This run uses the IHP SG13G2 PDK with a modified .lib file. The gates' delay, capacitance and power values were changed, so the results differ from those of the original IHP SG13G2. The other PDK files (.lef, .gds, wire RC) are unchanged.

**config.mk**
```make
export PLATFORM = ihp-sg13g2
export DESIGN_NAME = rr_mux2_arbiter
export DESIGN_NICKNAME = d
export VERILOG_FILES = /design/src/rtl/rr_mux2_arbiter.sv
export SDC_FILE = /design/constraint.sdc
export NUM_CORES = 1
export LEC_CHECK = 0
export ABC_AREA = 0
export BUFFER_PORTS_ARGS = -buffer_cell sg13g2_buf_2
export CAP_MARGIN = 20
export CORE_AREA = 20 20 83 86
export CTS_BUF_LIST = sg13g2_buf_4 sg13g2_buf_8
export DETAILED_ROUTE_END_ITERATION = 8
export DIE_AREA = 0 0 103 106
export GPL_TIMING_DRIVEN = 0
export LIB_FILES = /design/modified/sg13g2_stdcell_typ_1p20V_25C.lib
export PLACE_DENSITY = 0.69
export REMOVE_ABC_BUFFERS = 1
export SYNTH_ARGS = -nofsm -noshare
export SYNTH_HDL_FRONTEND = slang
export SYNTH_SLANG_ARGS = --single-unit
```
**constraint.sdc**
```tcl
create_clock -name clk -period 0.8 [get_ports clk]
set_input_delay 0.12 -clock clk [delete_from_list [all_inputs] [get_ports clk]]
set_output_delay 0.12 -clock clk [all_outputs]
set_load 0.1 [all_outputs]
```
**src/rtl/rr_mux2_arbiter.sv**
```systemverilog
// rr_mux2_arbiter: round-robin owner of a shared 2:1 mux datapath with burst-limited multi-beat grants
module rr_mux2_arbiter #(
    parameter int WIDTH     = 8,
    parameter int MAX_BURST = 4
) (
    input  logic             clk,
    input  logic             rst,
    input  logic             req0,
    input  logic             req1,
    input  logic [WIDTH-1:0] data0,
    input  logic [WIDTH-1:0] data1,
    input  logic             last0,
    input  logic             last1,
    output logic             gnt0,
    output logic             gnt1,
    output logic             sel,
    output logic             out_valid,
    output logic [WIDTH-1:0] out_data,
    output logic             busy
);
    localparam int CW = $clog2(MAX_BURST + 2);
    localparam logic [CW-1:0] MAXC = CW'(MAX_BURST);

    typedef enum logic [1:0] {IDLE = 2'd0, OWN0 = 2'd1, OWN1 = 2'd2} state_t;

    state_t           state_q, state_d;
    logic             ptr_q, ptr_d;
    logic [CW-1:0]    cnt_q, cnt_d;
    logic             out_valid_q, out_valid_d;
    logic [WIDTH-1:0] out_data_q, out_data_d;
    logic             own, own1, req_x, req_y, last_x, beat, rel;
    logic [WIDTH-1:0] data_x;
    logic [CW-1:0]    cnt_inc;

    // owner-relative view of the requesters, release decision and next state
    always_comb begin
        own         = state_q != IDLE;
        own1        = state_q == OWN1;
        req_x       = own1 ? req1 : req0;
        req_y       = own1 ? req0 : req1;
        last_x      = own1 ? last1 : last0;
        data_x      = own1 ? data1 : data0;
        cnt_inc     = cnt_q + CW'(1);
        beat        = own && req_x;
        rel         = own && (!req_x || last_x || (cnt_inc >= MAXC && req_y));
        state_d     = own ? (rel ? (req_y ? (own1 ? OWN0 : OWN1) : IDLE) : state_q)
                          : ((req0 && req1) ? (ptr_q ? OWN1 : OWN0)
                          : req0 ? OWN0 : req1 ? OWN1 : IDLE);
        ptr_d       = rel ? !own1 : ptr_q;
        cnt_d       = rel ? '0 : beat ? (cnt_q >= MAXC ? cnt_q : cnt_inc) : cnt_q;
        out_valid_d = beat;
        out_data_d  = beat ? data_x : out_data_q;
    end

    // state, pointer, burst count and output beat registers; reset aborts any transfer
    always_ff @(posedge clk) begin
        if (rst) begin
            state_q     <= IDLE;
            ptr_q       <= 1'b0;
            cnt_q       <= '0;
            out_valid_q <= 1'b0;
            out_data_q  <= '0;
        end else begin
            state_q     <= state_d;
            ptr_q       <= ptr_d;
            cnt_q       <= cnt_d;
            out_valid_q <= out_valid_d;
            out_data_q  <= out_data_d;
        end
    end

    assign gnt0      = state_q == OWN0;
    assign gnt1      = state_q == OWN1;
    assign sel       = state_q == OWN1;
    assign busy      = state_q != IDLE;
    assign out_valid = out_valid_q;
    assign out_data  = out_data_q;
endmodule

```
**ihp-sg13g2_excerpts/config.mk**
```make
# From ihp-sg13g2/config.mk (excerpt)
# A value set with ?= is a default, which the design's own settings replace.
export DONT_USE_CELLS += \
sg13g2_lgcp_1 \
sg13g2_sighold \
sg13g2_slgcp_1 \
sg13g2_dfrbp_2
export CORE_MARGIN ?= 17.5
export PLACE_DENSITY ?= 0.65
export MIN_ROUTING_LAYER    ?= Metal2
export MAX_ROUTING_LAYER    ?= Metal5
```
**ihp-sg13g2_excerpts/tech.lef**
```lef
# From ihp-sg13g2/lef/sg13g2_tech.lef (excerpt)
LAYER Metal2
  TYPE ROUTING ;
  DIRECTION VERTICAL ;
  PITCH 0.48 ;
  WIDTH 0.20 ;
END Metal2
LAYER Metal3
  TYPE ROUTING ;
  DIRECTION HORIZONTAL ;
  PITCH 0.42 ;
  WIDTH 0.20 ;
END Metal3
LAYER Metal4
  TYPE ROUTING ;
  DIRECTION VERTICAL ;
  PITCH 0.48 ;
  WIDTH 0.20 ;
END Metal4
LAYER Metal5
  TYPE ROUTING ;
  DIRECTION HORIZONTAL ;
  PITCH 0.42 ;
  WIDTH 0.20 ;
END Metal5
# From ihp-sg13g2/lef/sg13g2_stdcell.lef (excerpt)
SITE CoreSite
  CLASS CORE ;
  SIZE 0.48 BY 3.78 ;
END CoreSite
```
**ihp-sg13g2_excerpts/setRC.tcl**
```tcl
# From ihp-sg13g2/setRC.tcl (excerpt)
# kohm/um and pF/um, for estimates until the routed wires are extracted.
set_layer_rc -layer Metal2 -resistance 2.53519E-03 -capacitance 1.69121E-04
set_layer_rc -layer Metal3 -resistance 1.54329E-03 -capacitance 1.82832E-04
set_layer_rc -layer Metal4 -resistance 6.31424E-04 -capacitance 1.66454E-04
set_layer_rc -layer Metal5 -resistance 6.84051E-04 -capacitance 8.57431E-05
set_wire_rc -signal -resistance 2.07259E-03 -capacitance 1.73072E-04
set_wire_rc -clock -resistance 2.48603E-03 -capacitance 1.44812E-04
```
**ihp-sg13g2_excerpts/modified/cells.lib**
```liberty
/* modified .lib (not the original values) */
/* An excerpt, not the whole library; the values are the modified ones that the flow read. It holds,
   for a selection of cell families, the type with the most instances after synthesis of the first
   run. Some cells of the worst setup path after synthesis of the first run are included. Delay
   tables are given for some arcs of that path, cut to the rows and columns near its slews and
   loads. The other tables are samples, cut to their first index points. Other cells, attributes and
   tables are omitted. */
/* /design/modified/sg13g2_stdcell_typ_1p20V_25C.lib (modified) */
library (sg13g2_stdcell_typ_1p20V_25C) {
  delay_model : table_lookup;
  capacitive_load_unit (1,pf);
  leakage_power_unit : "1pW";
  time_unit : "1ns";
  voltage_unit : "1V";
  nom_voltage : 1.2;
  power_lut_template (POWER_7x7ds1) {
    variable_1 : input_transition_time;
    variable_2 : total_output_net_capacitance;
  }
  lu_table_template (TIMING_DELAY_7x7ds1) {
    variable_1 : input_net_transition;
    variable_2 : total_output_net_capacitance;
  }
  power_lut_template (passive_POWER_7x1ds1) {
    variable_1 : input_transition_time;
  }
  cell (sg13g2_a221oi_1) {
    area : 14.5152;
    cell_leakage_power : 59.9853;
    pin (Y) {
      direction : "output";
      function : "!((A1*A2)+(B1*B2)+C1)";
      max_capacitance : 0.3;
      timing () {
        related_pin : "A1";
        timing_sense : negative_unate;
        timing_type : combinational;
        cell_rise (TIMING_DELAY_7x7ds1) {
          index_1 ("0.0186, 0.0966");
          index_2 ("0.001, 0.0234, 0.039");
          values ( \
            "0.100383, 0.288909, 0.418226", \
            "0.127029, 0.317532, 0.44717" \
          );
        }
      }
      internal_power () {
        related_pin : "C1";
        rise_power (POWER_7x7ds1) {
          index_1 ("0.0186, 0.0966");
          index_2 ("0.001, 0.0234, 0.039");
          values ( \
            "0.00322496, 0.00349535, 0.00349625", \
            "0.00310097, 0.00328855, 0.00331848" \
          );
        }
      }
    }
    pin (A1) {
      direction : "input";
      capacitance : 0.00281822;
    }
    pin (A2) {
      direction : "input";
      capacitance : 0.00285235;
    }
    pin (B1) {
      direction : "input";
      capacitance : 0.0027783;
    }
    pin (B2) {
      direction : "input";
      capacitance : 0.00286956;
    }
    pin (C1) {
      direction : "input";
      capacitance : 0.0027131;
    }
  }
  cell (sg13g2_and2_1) {
    area : 9.072;
    cell_leakage_power : 68.805;
    pin (X) {
      direction : "output";
      function : "(A*B)";
      max_capacitance : 0.3;
      timing () {
        related_pin : "A";
        timing_sense : positive_unate;
        timing_type : combinational;
        cell_rise (TIMING_DELAY_7x7ds1) {
          index_1 ("0.0186, 0.0966");
          index_2 ("0.001, 0.0234, 0.039");
          values ( \
            "0.0483972, 0.0986099, 0.130513", \
            "0.0718957, 0.122819, 0.154667" \
          );
        }
      }
    }
    pin (A) {
      direction : "input";
      capacitance : 0.00302565;
    }
    pin (B) {
      direction : "input";
      capacitance : 0.00301798;
    }
  }
  cell (sg13g2_buf_1) {
    area : 7.2576;
    cell_leakage_power : 45.23;
    pin (X) {
      direction : "output";
      function : "A";
      max_capacitance : 0.3;
      timing () {
        related_pin : "A";
        timing_sense : positive_unate;
        timing_type : combinational;
        cell_rise (TIMING_DELAY_7x7ds1) {
          index_1 ("0.0186, 0.0966, 0.174, 0.3294, 0.6408");
          index_2 ("0.0648, 0.108, 0.18, 0.3");
          values ( \
            "0.168498, 0.256207, 0.402389, 0.645808", \
            "0.193224, 0.281068, 0.427178, 0.670833", \
            "0.208984, 0.29671, 0.443042, 0.686396", \
            "0.231992, 0.319615, 0.465806, 0.709384", \
            "0.265455, 0.352753, 0.49885, 0.742125" \
          );
        }
      }
    }
    pin (A) {
      direction : "input";
      capacitance : 0.00328192;
    }
  }
  cell (sg13g2_dfrbpq_1) {
    area : 48.9888;
    cell_leakage_power : 234.837;
    pin (Q) {
      direction : "output";
      function : "IQ";
      max_capacitance : 0.3;
      timing () {
        related_pin : "CLK";
        timing_sense : non_unate;
        timing_type : rising_edge;
        cell_fall (TIMING_DELAY_7x7ds1) {
          index_1 ("0.0186, 0.0966");
          index_2 ("0.0234, 0.039");
          values ( \
            "0.121288, 0.141364", \
            "0.143175, 0.16333" \
          );
        }
      }
    }
    pin (CLK) {
      direction : "input";
      capacitance : 0.00312974;
      internal_power () {
        rise_power (passive_POWER_7x1ds1) {
          index_1 ("0.0186, 0.0966");
          values ( \
            "0.00706995, 0.00682272" \
          );
        }
      }
    }
    pin (D) {
      direction : "input";
      capacitance : 0.00160417;
    }
    pin (RESET_B) {
      direction : "input";
      capacitance : 0.00574793;
    }
    ff (IQ,IQN) {
      clear : "RESET_B'";
      clocked_on : "CLK";
      next_state : "D";
    }
  }
  cell (sg13g2_inv_1) {
    area : 5.4432;
    cell_leakage_power : 25.2013;
    pin (Y) {
      direction : "output";
      function : "!(A)";
      max_capacitance : 0.3;
    }
    pin (A) {
      direction : "input";
      capacitance : 0.00367034;
    }
  }
  cell (sg13g2_inv_2) {
    area : 7.2576;
    pin (Y) {
      direction : "output";
      function : "!(A)";
      max_capacitance : 0.6;
      timing () {
        related_pin : "A";
        timing_sense : negative_unate;
        timing_type : combinational;
        cell_rise (TIMING_DELAY_7x7ds1) {
          index_1 ("0.0186, 0.0966");
          index_2 ("0.001, 0.0468");
          values ( \
            "0.0193123, 0.0910463", \
            "0.0363566, 0.136853" \
          );
        }
      }
    }
    pin (A) {
      direction : "input";
      capacitance : 0.00726385;
    }
  }
  cell (sg13g2_nand2b_2) {
    area : 14.5152;
    pin (Y) {
      direction : "output";
      function : "!(!A_N*B)";
      max_capacitance : 0.6;
      timing () {
        related_pin : "A_N";
        timing_sense : positive_unate;
        timing_type : combinational;
        cell_fall (TIMING_DELAY_7x7ds1) {
          index_1 ("0.0186, 0.0966, 0.174");
          index_2 ("0.001, 0.0468, 0.078");
          values ( \
            "0.0774765, 0.173174, 0.234576", \
            "0.112596, 0.208501, 0.269981", \
            "0.136656, 0.233741, 0.295244" \
          );
        }
      }
    }
    pin (A_N) {
      direction : "input";
      capacitance : 0.00226567;
    }
    pin (B) {
      direction : "input";
      capacitance : 0.00578413;
    }
  }
  cell (sg13g2_nand3b_1) {
    area : 12.7008;
    cell_leakage_power : 78.0239;
    pin (Y) {
      direction : "output";
      function : "!(!A_N*B*C)";
      max_capacitance : 0.3;
    }
    pin (A_N) {
      direction : "input";
      capacitance : 0.00228924;
    }
    pin (B) {
      direction : "input";
      capacitance : 0.00306228;
    }
    pin (C) {
      direction : "input";
      capacitance : 0.00307954;
    }
  }
  cell (sg13g2_nor2_1) {
    area : 7.2576;
    cell_leakage_power : 29.0232;
    pin (Y) {
      direction : "output";
      function : "!(A+B)";
      max_capacitance : 0.3;
      timing () {
        related_pin : "A";
        timing_sense : negative_unate;
        timing_type : combinational;
        cell_rise (TIMING_DELAY_7x7ds1) {
          index_1 ("0.0186, 0.0966");
          index_2 ("0.001, 0.0234");
          values ( \
            "0.0364947, 0.150438", \
            "0.0570812, 0.177515" \
          );
        }
      }
      internal_power () {
        related_pin : "B";
        rise_power (POWER_7x7ds1) {
          index_1 ("0.0186, 0.0966, 0.174");
          index_2 ("0.001, 0.0234, 0.039");
          values ( \
            "0.00133116, 0.00158014, 0.00158163", \
            "0.00128145, 0.00142919, 0.00145036", \
            "0.00137328, 0.00141601, 0.00142736" \
          );
        }
      }
    }
    pin (A) {
      direction : "input";
      capacitance : 0.0035576;
    }
    pin (B) {
      direction : "input";
      capacitance : 0.0034153;
    }
  }
  cell (sg13g2_o21ai_1) {
    area : 9.072;
    cell_leakage_power : 46.8568;
    pin (Y) {
      direction : "output";
      function : "!((A1+A2)*B1)";
      max_capacitance : 0.3;
      timing () {
        related_pin : "A1";
        timing_sense : negative_unate;
        timing_type : combinational;
        cell_rise (TIMING_DELAY_7x7ds1) {
          index_1 ("0.0186, 0.0966");
          index_2 ("0.001, 0.0234, 0.039");
          values ( \
            "0.051468, 0.172193, 0.254858", \
            "0.0734182, 0.197145, 0.280027" \
          );
        }
      }
    }
    pin (A1) {
      direction : "input";
      capacitance : 0.00364127;
    }
    pin (A2) {
      direction : "input";
      capacitance : 0.00360785;
    }
    pin (B1) {
      direction : "input";
      capacitance : 0.0034664;
    }
  }
  cell (sg13g2_or2_1) {
    area : 9.072;
    cell_leakage_power : 54.0006;
    pin (X) {
      direction : "output";
      function : "(A+B)";
      max_capacitance : 0.3;
      timing () {
        related_pin : "A";
        timing_sense : positive_unate;
        timing_type : combinational;
        cell_rise (TIMING_DELAY_7x7ds1) {
          index_1 ("0.0186, 0.0966, 0.174");
          index_2 ("0.001, 0.0234, 0.039");
          values ( \
            "0.0512937, 0.11133, 0.150854", \
            "0.0851127, 0.145625, 0.185198", \
            "0.106922, 0.168226, 0.207761" \
          );
        }
      }
    }
    pin (A) {
      direction : "input";
      capacitance : 0.00298719;
    }
    pin (B) {
      direction : "input";
      capacitance : 0.00277952;
    }
  }
  cell (sg13g2_tiehi) {
    area : 7.2576;
    cell_leakage_power : 40.0656;
    pin (L_HI) {
      direction : "output";
      function : "1";
    }
  }
  cell (sg13g2_xnor2_1) {
    area : 14.5152;
    cell_leakage_power : 68.1684;
    pin (Y) {
      direction : "output";
      function : "!(A^B)";
      max_capacitance : 0.3;
      timing () {
        related_pin : "A";
        timing_sense : non_unate;
        timing_type : combinational;
        cell_rise (TIMING_DELAY_7x7ds1) {
          index_1 ("0.0186, 0.0966, 0.174");
          index_2 ("0.001, 0.0234");
          values ( \
            "0.041885, 0.14354", \
            "0.0630921, 0.168309", \
            "0.0762663, 0.189703" \
          );
        }
      }
    }
    pin (A) {
      direction : "input";
      capacitance : 0.00736454;
    }
    pin (B) {
      direction : "input";
      capacitance : 0.00666569;
    }
  }
}
```
The following results are with the modified .lib, not the original.
; ---- Yosys cells after proc, flatten, opt, wreduce, memory -nomap -nowiden
; Index checks and enable logic that the tools add are counted.
[totals]
reg_bits = 15
input_bits = 22
out_inout_bits = 13
wordCells = 35
[op_classes]
add_sub_neg = 1
n_lt_le_gt_ge = 2
n_eq_ne = 3
n_mux = 12
bitwise = 1
reduce_logical = 11
[op_table]
columns = cell, count
row1 = 2-bit 2-to-1 mux, 8
row2 = 8-bit 2-to-1 mux, 1
row3 = 3-bit greater-or-equal comparator (second input constant), 2
row4 = 1-bit logical AND, 4
row5 = 3-bit by 1-bit adder with 3-bit output (second input constant), 1
row6 = 1-bit 2-to-1 mux, 3
row7 = 2-bit by 1-bit equality test with 1-bit output (second input constant), 1
row8 = 2-bit equality test (second input constant), 1
row9 = 1-bit zero test, 2
row10 = 1-bit logical OR, 2
row11 = 2-bit by 1-bit inequality test with 1-bit output (second input constant), 1
row12 = 2-bit AND reduction, 1
row13 = 2-bit nonzero test, 1
row14 = 2-bit OR reduction, 1
row15 = 1-bit inverter, 1

; ---- Depth between registers and ports, before layout
; Gate-level depths: netlist of the first run.
[logic_depth]
depth_word = 8
depth_mapped = 7

; ---- Worst setup path before layout of the first run
; No wires, ideal clock.
[synth_path]
path_type = reg2out
startpoint = register state_q[0]
endpoint = output sel
arrival_ns = 0.901
path_slack_ns = -0.221
stages_incl_launch_ff = 5
path_cell_list = dfrbpq_1 nand2b_2 inv_2 buf_1 buf_1
[synth_between]
elab_chain_cells = 1
[synth_rtl]
columns = element, line_no
row1 = from (decl), 26  ; state_t state_q, state_d;
row2 = from (signal assigned), 64  ; state_q <= state_d;
row3 = 2-bit equality test, --
row4 = to (decl), 16  ; output logic sel,
; No other way between the ends.

; ---- Final worst setup path of the first run
[layout_path]
startpoint = register state_q[0]
endpoint = register ptr_q
[layout_between]
elab_chain_cells = 6
word_cells_on_any_way = 11
[layout_rtl]
columns = element, line_no
row1 = 2-bit equality test, 38  ; own1 = state_q == OWN1;
row2 = 1-bit 2-to-1 mux, 39  ; req_x = own1 ? req1 : req0;
row3 = 1-bit zero test, 45  ; rel = own && (!req_x || last_x || (cnt_inc >= MAXC && req_y));
row4 = 1-bit logical OR (2 in a row), 45
row5 = 1-bit logical AND, 45
row6 = to (signal assigned), 65  ; ptr_q <= ptr_d;
row7 = to (decl), 27  ; logic ptr_q, ptr_d;
; Several ways; a longest one is shown, not always the timed one.
; A chain may end at the register's enable or synchronous reset.

; ---- Cells and area after synthesis of the first run, for the excerpt's cell types
[synth_cell_usage]
columns = lib_cell, count, total_area_um2
row1 = dfrbpq_1, 15, 734.8
row2 = nor2_1, 13, 94.3
row3 = and2_1, 9, 81.6
row4 = a221oi_1, 8, 116.1
row5 = nand3b_1, 4, 50.8
row6 = buf_1, 4, 29.0
row7 = inv_1, 4, 21.8
row8 = o21ai_1, 3, 27.2
row9 = xnor2_1, 2, 29.0
row10 = nand2b_2, 1, 14.5
row11 = or2_1, 1, 9.1
row12 = inv_2, 1, 7.3
row13 = tiehi, 1, 7.3
row14 = types not in the excerpt (11), 33, 313.7
row15 = all cells, 99, 1536.6

; ---- Cell delays on the worst setup path before layout of the first run
; No wires, ideal clock.
[synth_path_start]
path_type = reg2out
launch_clk_at_ns = 0.0000
[synth_arcs]
columns = lib_cell, pins, edges, input_slew_ns, fanout, output_load_pF, arc_delay_ns
row1 = dfrbpq_1, CLK -> Q, rise -> fall, 0.0000, 8, 0.0249, 0.1180
row2 = nand2b_2, A_N -> Y, fall -> fall, 0.0482, 3, 0.0133, 0.1166
row3 = inv_2, A -> Y, fall -> rise, 0.0533, 3, 0.0130, 0.0490
row4 = buf_1, A -> X, rise -> rise, 0.0427, 11, 0.1294, 0.3074
row5 = buf_1, A -> X, rise -> rise, 0.3881, 1, 0.1000, 0.3096
[synth_path_end]
arrival_ns = 0.9006
required_ns = 0.6800
path_slack_ns = -0.2206

The following results are with the modified .lib, not the original.
==> results of run 1 <==
[state kept, by name, indices dropped and copies added (netlist names)]
register,flops
state_q,2
out_data,8
ptr_q,1
cnt_q,3
out_valid,1
[cell usage after synthesis]
| master | number | share of area |
|---|---|---|
| dfrbpq_1 | 15 | 0.48 |
| nor2_1 | 13 | 0.061 |
| nor3_1 | 12 | 0.071 |
| and2_1 | 9 | 0.053 |
| a221oi_1 | 8 | 0.076 |
| a21oi_1 | 4 | 0.024 |
| a22oi_1 | 4 | 0.028 |
| buf_1 | 4 | 0.019 |
| inv_1 | 4 | 0.014 |
| nand3b_1 | 4 | 0.033 |
| nand2_1 | 3 | 0.014 |
| nand3_1 | 3 | 0.018 |
| o21ai_1 | 3 | 0.018 |
| nor2b_1 | 2 | 0.012 |
| xnor2_1 | 2 | 0.019 |
| and3_1 | 1 | 0.0083 |
| buf_2 | 1 | 0.0059 |
| inv_2 | 1 | 0.0047 |
| nand2_2 | 1 | 0.0071 |
| nand2b_2 | 1 | 0.0094 |
| nor4_1 | 1 | 0.0071 |
| or2_1 | 1 | 0.0059 |
| tiehi | 1 | 0.0047 |
| xor2_1 | 1 | 0.0094 |
[logic make-up after synthesis]
| group | Yosys count | synth area share |
|---|---|---|
| AOI/OAI and AO/OA | 19 | 0.145 |
| xor gates and xnor gates | 3 | 0.0283 |
| buffers and inverters | 10 | 0.0437 |
| DFF | 15 | 0.478 |
| other | 1 | 0.00472 |
| and+or+nand+nor | 51 | 0.300 |
[final timing paths]
kind         slack [ns]  depth (start not counted)                       end
min reg2reg        0.21                          2  out_data[7]$_SDFFE_PP0P_
max               -0.15                         11        ptr_q$_SDFFE_PP0P_
max reg2reg       -0.15                         11        ptr_q$_SDFFE_PP0P_
min                0.18                          3  out_data[1]$_SDFFE_PP0P_
[area by class of cell]
class	instances	area share
timing repair buffer	62	0.284
clock buffer	5	0.0301
sequential	15	0.307
tie	15	0.0452
inverter	5	0.0173
clock inverter	1	0.00226
multi-input combinational	73	0.314
[critical path, delay by kind of cell, from the launching register on]
kind / cells / cell delay (ns)
buffers and inverters: 6 / 0.38
flip-flops: 1 / 0.11
AO/OA/AOI/OAI: 1 / 0.10
AND/OR/NAND/NOR: 4 / 0.28
[layer usage]
| metal | part of all wire | vias to the layer above | global-route usage |
|---|---|---|---|
| Metal1 | - | 506 | - |
| Metal2 | 0.61 | 427 | 0.175 |
| Metal3 | 0.34 | 47 | 0.0711 |
| Metal4 | 0.050 | 2 | 0 |
| Metal5 | 0.0022 | - | 0 |
[stage by stage]
step	cells	hold WS, ns	utilization
after floorplan	108	0.157	-
after global placement	142	0.205	0.506
after detailed placement	151	0.206	0.523
after CTS	175	0.177	0.620
after global routing	176	0.183	0.638
final	176	0.176	0.638
[power by group through the flow]
stage | combinational (mW) | sequential (mW) | clock [mW]
floorplan | 0.179 | 0.852 | 0
finish | 0.497 | 0.724 | 0.339
global route | 0.530 | 0.728 | 0.379
global placement | 0.395 | 0.727 | 0
CTS | 0.469 | 0.723 | 0.349
detailed placement | 0.414 | 0.730 | 0
[repair_timing]
action / in CTS / in global routing
setup endpoints to repair: 17 / 18
resized for setup: 25 / 16
hold buffers: 0 / 0
endpoints found under the hold margin: 0 / 0
pin swaps: 19 / 11
setup buffers: 20 / 9
==> results_dict.tcl, run 1 <==
set metrics [dict create \
    period_share 1.18 \
    hold_start "data1[1]" \
    design.core.area_um2 3770 \
    htreeDepth 2 \
    clkTransAtPathRegs_ns 0.03 \
    synth_area_per_cell_um2 15.5 \
    register_area_um2 738 \
    postRouteAntennaNets 0 \
    rsz0062_at_grt "yes" \
    tightest_slew_ns 0.179 \
    relSlewSlack 0.929 \
    dp_hpwl_um 3040 \
    num_antenna_cells 0 \
    grt_usage 0.0574 \
    grt_pass1_wl_um 6600 \
    placed_area_um2 1970 \
    wl_um 4170 \
    outcome "finished with violations" \
    combPwrFrac 0.319 \
    drv_fanout 0 \
    crit_start "state_q[0]$_SDFFE_PP0P_" \
    path_cells "nand2b_2, buf_8, inv_8, buf_8, nand2_2, buf_8, a22oi_1, buf_1, buf_1, and2_1, nor4_2" \
    clkPwrFrac 0.217 \
    root_buffer "buf_4" \
    fillers 198 \
    wl_metal4_um 209 \
    clk_latency_ns 0.14 \
    routed_via_density 5.58 \
    yosys_warnings 1 \
    vias 982 \
    p_total_mw 1.56 \
    die_area_um2 10900 \
    drtIter0Drc 62 \
    path_class "flip-flop to flip-flop" \
    final_common_cell "buf_2" \
    pre_cts_ws_ns -0.503 \
    initial_core_util 0.407 \
    hold_path_class "primary input to flip-flop" \
    fp.dieH_um 106 \
    wl_metal2_um 2530 \
    wl_per_cell_um 23.7 \
    cp-end-kind "flip-flop" \
    grt_overflow 0 \
    metal3_length_um 1420 \
    crit_required_ns 0.87 \
    cts_buffers 5 \
    p_per_area_nw_per_um2 648 \
    area_growth_pct 56.7 \
    boundaryPins 35 \
    first_pass_iters 4 \
    netSwitchingPower_mw 0.603 \
    fin_crit_ns 0.945 \
    clk_path_buf_depth 2 \
    synth_seq_cells 15 \
    antenna_found_initial 0 \
    crit_fanout 4 \
    drc 0 \
    yosysUniqueCellTypes 24 \
    final_cell_mix "buf_2 (33), buf_1 (18), tiehi (15)" \
    finalClockSkew_ns 0.00169 \
    cts_tree "built" \
    report.final.slew_viol_count 0 \
    synth_area_um2 1540 \
    arrival_ns 1.01 \
    p_leak_nw 62.4 \
    critPathMostFrequentCell "buf_8" \
    r2r_start "state_q[0]$_SDFFE_PP0P_" \
    nNetsFinal 199 \
    cts_sinks 15 \
    violations "setup timing" \
    slowest_delay_ns 0.12 \
    seq_area_frac_synth 0.478 \
    crit_path_start_kind "flip-flop" \
    p_int_mw 0.956 \
    die_w_um 103 \
    grt_pass1_vias 986 \
    setup_tns_ns -1.46 \
    gp_congestion 0.518 \
    syn_inst 99 \
    fin_ws_ns -0.145 \
    swShare 0.387 \
    design_area_um2 2410 \
    vdd_drop_max_v 0.00442 \
    port_buffers 34 \
    multi_input_area_um2 757 \
    fp-row-count 16 \
    cpMaxStageDelayCell "nand2b_2" \
    maxCapViolations 0 \
    grt_max_degree 9 \
    p_seq_frac 0.464 \
    setup_viol 16 \
    tap_cells 0 \
    final_hold_viol_count 0 \
    fmax_mhz 1060 \
    layout-drive-gt1-share 0.341 \
]
Note: power is estimated with default switching activity, not from simulation.
==> run 2, diff against run 1 <==
--- a/config.mk
+++ b/config.mk
@@ -14,7 +14,7 @@
 export DIE_AREA = 0 0 103 106
 export GPL_TIMING_DRIVEN = 0
 export LIB_FILES = /design/modified/sg13g2_stdcell_typ_1p20V_25C.lib
-export PLACE_DENSITY = 0.69
+export PLACE_DENSITY = 0.67
 export REMOVE_ABC_BUFFERS = 1
 export SYNTH_ARGS = -nofsm -noshare
 export SYNTH_HDL_FRONTEND = slang
The following results are with the modified .lib, not the original.
==> run 2 against run 1 <==
The flow still finishes with violations (setup timing). Non-clock buffer count down 7. Clock power up 1%. Global-route usage down 0.58 points. Worst setup slack better by 0.0010 ns. Largest cell class unchanged. First-iteration DRC count up 1.6%. Critical path depth down 1. Clock skew up 0.0038 ns. Power down 1.7%. Die area unchanged. Sequential share of layout area up 1.5 points. Via count down 6.3%.
==> results_dict.tcl, run 2 (synthesized netlist as in run 1, its figures left out) <==
set metrics [dict create \
    layout-drive-gt1-share 0.325 \
    cts_tree "built" \
    final_cell_mix "buf_2 (32), tiehi (15), buf_1 (15)" \
    htreeDepth 2 \
    gp_congestion 0.506 \
    postRouteAntennaNets 0 \
    grt_overflow 0 \
    port_buffers 34 \
    die_area_um2 10900 \
    finalClockSkew_ns 0.00546 \
    fp-row-count 16 \
    largest_reg_flops 8 \
    slowest_delay_ns 0.13 \
    arrival_ns 1.01 \
    grt_pass1_wl_um 5940 \
    instances_no_fill 169 \
    drc 0 \
    antenna_found_initial 0 \
    clk_path_buf_depth 2 \
    final_util 0.608 \
    tightest_slew_ns 0.163 \
    grt_usage 0.0516 \
    initial_core_util 0.407 \
    wl_um 3850 \
    wl_per_cell_um 22.8 \
    routed_via_density 5.44 \
    clk_latency_ns 0.14 \
    critPathMostFrequentCell "buf_8" \
    tap_cells 0 \
    p_total_mw 1.53 \
    design.core.area_um2 3770 \
    hold_buffers 0 \
    fin_crit_ns 0.944 \
    fin_ws_ns -0.144 \
    final_hold_viol_count 0 \
    worst-path-buf-inv 5 \
    drtIter0Drc 63 \
    hold_path_class "primary input to flip-flop" \
    rsz0062_at_grt "yes" \
    drv_fanout 0 \
    final_common_cell "buf_2" \
    crit_path_start_kind "flip-flop" \
    first_pass_iters 4 \
    maxCapViolations 0 \
    crit_fanout 5 \
    cts_buffers 5 \
    report.final.slew_viol_count 0 \
    path_class "flip-flop to flip-flop" \
    vdd_drop_max_v 0.00321 \
    p_per_area_nw_per_um2 669 \
    path_cells "nand2b_2, buf_8, inv_8, buf_8, nand2_2, buf_8, a22oi_1, a22oi_1, buf_2, nor3_2" \
    cp-end-kind "flip-flop" \
    grt_max_degree 9 \
    period_share 1.18 \
    relSlewSlack 0.935 \
    clkTransAtPathRegs_ns 0.03 \
    cts_sinks 15 \
    p_leak_nw 64.7 \
    crit_required_ns 0.86 \
    dp_cells 151 \
    grt_pass1_vias 907 \
    area_growth_pct 49.2 \
    setup_viol 15 \
    dp_hpwl_um 2980 \
    violations "setup timing" \
    cp_top_family "buffers and inverters" \
    boundaryPins 35 \
    cpMaxStageDelayCell "a22oi_1" \
    fmax_mhz 1060 \
    vias 920 \
    die_w_um 103 \
    root_buffer "buf_4" \
    fp.dieH_um 106 \
    outcome "finished with violations" \
    nNetsFinal 192 \
    num_antenna_cells 0 \
]
## run 2: area by class of cell
class / instances / area [um^2]
Fill cell: 209 / 1480
Tie cell: 15 / 109
Clock inverter: 1 / 5.44
Sequential cell: 15 / 738
Clock buffer: 5 / 72.6
Multi-Input combinational cell: 73 / 757
Inverter: 5 / 41.7
Timing Repair Buffer: 55 / 570
## run 2: repair_timing
item,CTS,global route
gates cloned,0,0
pin swaps,13,6
resized for setup,20,8
setup buffers,8,5
setup endpoints to repair,16,17
## run 2: stage by stage
step                      worst slack, ns  setup TNS [ns]  hold slack, ns  cell area [um^2]
final                              -0.144           -1.15           0.175              2290
after global routing               -0.210           -1.93           0.169              2290
after CTS                          -0.136          -0.960           0.169              2220
after detailed placement           -0.455           -3.90           0.207              1970
after global placement             -0.444           -4.05           0.206              1910
after floorplan                    -0.570           -6.73           0.157              1600
## run 2: metal layers
metal / vias to the layer above / wire (um) / share of wire / track usage
Metal5: - / 0 / 0 / 0
Metal4: 0 / 51 / 0.013 / 0
Metal3: 19 / 1460 / 0.38 / 0.0675
Metal2: 412 / 2340 / 0.61 / 0.152
Metal1: 489 / - / - / -
## run 2: path summary, 6_finish.rpt
| check | start | end | slack, ns | depth (start not counted) |
|---|---|---|---|---|
| worst max-delay path | state_q[0]$_SDFFE_PP0P_ | cnt_q[1]$_SDFFE_PP0P_ | -0.14 | 10 |
| worst min-delay path | data1[2] | out_data[2]$_SDFFE_PP0P_ | 0.17 | 3 |
| worst max register to register | state_q[0]$_SDFFE_PP0P_ | cnt_q[1]$_SDFFE_PP0P_ | -0.14 | 10 |
| worst min register to register | out_data[6]$_SDFFE_PP0P_ | out_data[6]$_SDFFE_PP0P_ | 0.21 | 2 |
## run 2: worst reg2reg max path: cells and delay by family, from the launching register on
| family | cells | stage delay [ns] |
|---|---|---|
| AOI/OAI and AO/OA | 2 | 0.22 |
| buffers and inverters | 5 | 0.28 |
| DFF | 1 | 0.11 |
| and+or+nand+nor | 3 | 0.24 |
## run 2: report_power, final
part | switching, mW | total [mW] | internal, mW
logic | 0.356 | 0.469 | 0.113
registers | 0.0241 | 0.722 | 0.698
clock network | 0.211 | 0.343 | 0.132
total | 0.591 | 1.53 | 0.942
==> run 3, diff against run 2 <==
--- a/config.mk
+++ b/config.mk
@@ -15,6 +15,7 @@
 export GPL_TIMING_DRIVEN = 0
 export LIB_FILES = /design/modified/sg13g2_stdcell_typ_1p20V_25C.lib
 export PLACE_DENSITY = 0.67
+export RECOVER_POWER = 25
 export REMOVE_ABC_BUFFERS = 1
 export SYNTH_ARGS = -nofsm -noshare
 export SYNTH_HDL_FRONTEND = slang
The following results are with the modified .lib, not the original.
==> run 3 against run 2 <==
Cell area down 0.16%. Clock skew barely moved. Power hardly changed. Highest routed layer unchanged. Critical endpoint unchanged. Maximum frequency stayed put. Sequential power about the same. Worst setup slack about the same. Register-to-register slack hardly changed. Combinational power about the same. The run still ends with setup timing unresolved.
==> results_dict.tcl, run 3 (synthesized netlist as in run 1, its figures left out) <==
set metrics [dict create \
    p_leak_nw 64.6 \
    violations "setup timing" \
    wl_um 3850 \
    htreeDepth 2 \
    grt_max_degree 9 \
    slowest_delay_ns 0.13 \
    clkTransAtPathRegs_ns 0.03 \
    cts_tree "built" \
    die_area_um2 10900 \
    hold_ws_ns 0.175 \
    grt_usage 0.0516 \
    crit_fanout 5 \
    final_util 0.607 \
    grt_pass1_wl_um 5940 \
    register_area_um2 738 \
    clk_latency_ns 0.14 \
    r2r_slack_ns -0.14 \
    tightest_slew_ns 0.308 \
    clk_path_buf_depth 2 \
    die_w_um 103 \
    hold_depth 3 \
    routed_via_density 5.44 \
    final_common_cell "buf_2" \
    area_growth_pct 49.0 \
    grt_pass1_vias 907 \
    arrival_ns 1.01 \
    fmax_mhz 1060 \
    period_share 1.18 \
    rr_endpoint "cnt_q[1]$_SDFFE_PP0P_" \
    nNetsFinal 192 \
    report.final.slew_viol_count 0 \
    cp_top_family "buffers and inverters" \
    root_buffer "buf_4" \
    fp.dieH_um 106 \
    hold_path_class "primary input to flip-flop" \
    cts_sinks 15 \
    final_cell_mix "buf_2 (30), buf_1 (17), tiehi (15)" \
    r2r_start "state_q[0]$_SDFFE_PP0P_" \
    vdd_drop_max_v 0.00321 \
    final_hold_viol_count 0 \
    vias 920 \
    relSlewSlack 0.877 \
    multi_input_area_um2 757 \
    port_buffers 34 \
    crit_path_start_kind "flip-flop" \
    layout-drive-gt1-share 0.314 \
    largest_reg_flops 8 \
    hold_start "data1[2]" \
    path_class "flip-flop to flip-flop" \
    maxCapViolations 0 \
    dp_hpwl_um 2980 \
    boundaryPins 35 \
    p_total_mw 1.53 \
    antenna_found_initial 0 \
    grt_overflow 0 \
    setup_tns_ns -1.15 \
    fp-row-count 16 \
    fin_ws_ns -0.144 \
    first_pass_iters 4 \
    initial_core_util 0.407 \
    finalClockSkew_ns 0.00544 \
    design.core.area_um2 3770 \
    p_per_area_nw_per_um2 669 \
    cp-end-kind "flip-flop" \
    critPathMostFrequentCell "buf_8" \
    rr_worst_depth 10 \
    gp_congestion 0.506 \
    wl_per_cell_um 22.8 \
    postRouteAntennaNets 0 \
    tap_cells 0 \
    worst-path-buf-inv 5 \
    num_antenna_cells 0 \
    path_cells "nand2b_2, buf_8, inv_8, buf_8, nand2_2, buf_8, a22oi_1, a22oi_1, buf_2, nor3_2" \
    fin_crit_ns 0.944 \
    setup_viol 15 \
    min_to "out_data[2]$_SDFFE_PP0P_" \
    crit_required_ns 0.86 \
    cts_buffers 5 \
    cpMaxStageDelayCell "a22oi_1" \
    drtIter0Drc 66 \
    outcome "finished with violations" \
    rsz0062_at_grt "yes" \
    drc 0 \
    drv_fanout 0 \
    fillers 211 \
    pre_cts_ws_ns -0.455 \
]
==> run 3: cell count changes in the layout (fill, tap and decap cells not counted) <==
cell,change
buf_2,-2
buf_1,+2
==> run 3: metal layers <==
| layer | routed length [um] | global-route usage | part of all wire |
|---|---|---|---|
| Metal3 | 1460 | 0.0675 | 0.38 |
| Metal4 | 51 | 0 | 0.013 |
| Metal5 | 0 | 0 | 0 |
| Metal2 | 2340 | 0.152 | 0.61 |
==> run 3: power breakdown <==
| part | internal [mW] | total, mW | switching [mW] |
|---|---|---|---|
| sequential | 0.698 | 0.722 | 0.0240 |
| clock | 0.132 | 0.343 | 0.211 |
| combinational | 0.112 | 0.468 | 0.356 |
==> run 3: through the flow <==
step | cells | instance area [um^2]
floorplan | 108 | 1600
global placement | 142 | 1910
detailed placement | 151 | 1970
CTS | 165 | 2220
global route | 169 | 2290
finish | 169 | 2290
==> run 3: final cells by class <==
type / instances / area share
inverters: 5 / 0.0182
flip-flops and latches: 15 / 0.323
repair buffers: 55 / 0.247
multi-input cells: 73 / 0.330
clock buffers: 5 / 0.0317
clock inverters: 1 / 0.00238
tie cells: 15 / 0.0475
==> run 3: worst register-to-register path, stage delays in order (launching register included) <==
cell and delay, ns:
dfrbpq_2 0.11, nand2b_2 0.11, buf_8 0.07, inv_8 0.03, buf_8 0.04, nand2_2 0.06, buf_8 0.06, a22oi_1 0.13
a22oi_1 0.09, buf_2 0.08, nor3_2 0.07
==> run 3: worst max path at each step <==
stage | slack, ns | startpoint | end | cells past startpoint
5_1_grt | -0.21 | state_q[0]$_SDFFE_PP0P_ | state_q[1]$_SDFFE_PP0P_ | 10
6_report | -0.14 | state_q[0]$_SDFFE_PP0P_ | cnt_q[1]$_SDFFE_PP0P_ | 10
3_3_place_gp | -0.44 | state_q[0]$_SDFFE_PP0P_ | cnt_q[2]$_SDFFE_PP0P_ | 6
3_5_place_dp | -0.45 | state_q[0]$_SDFFE_PP0P_ | cnt_q[1]$_SDFFE_PP0P_ | 9
4_1_cts | -0.14 | state_q[0]$_SDFFE_PP0P_ | cnt_q[1]$_SDFFE_PP0P_ | 9
2_1_floorplan | -0.57 | state_q[0]$_SDFFE_PP0P_ | cnt_q[0]$_SDFFE_PP0P_ | 6
==> run 3: repair_timing <==
item                                    CTS  global route
resized for setup                        20             8
setup buffers                             8             5
hold buffers                              0             0
endpoints found under the setup margin   16            17
pin swaps                                13             6
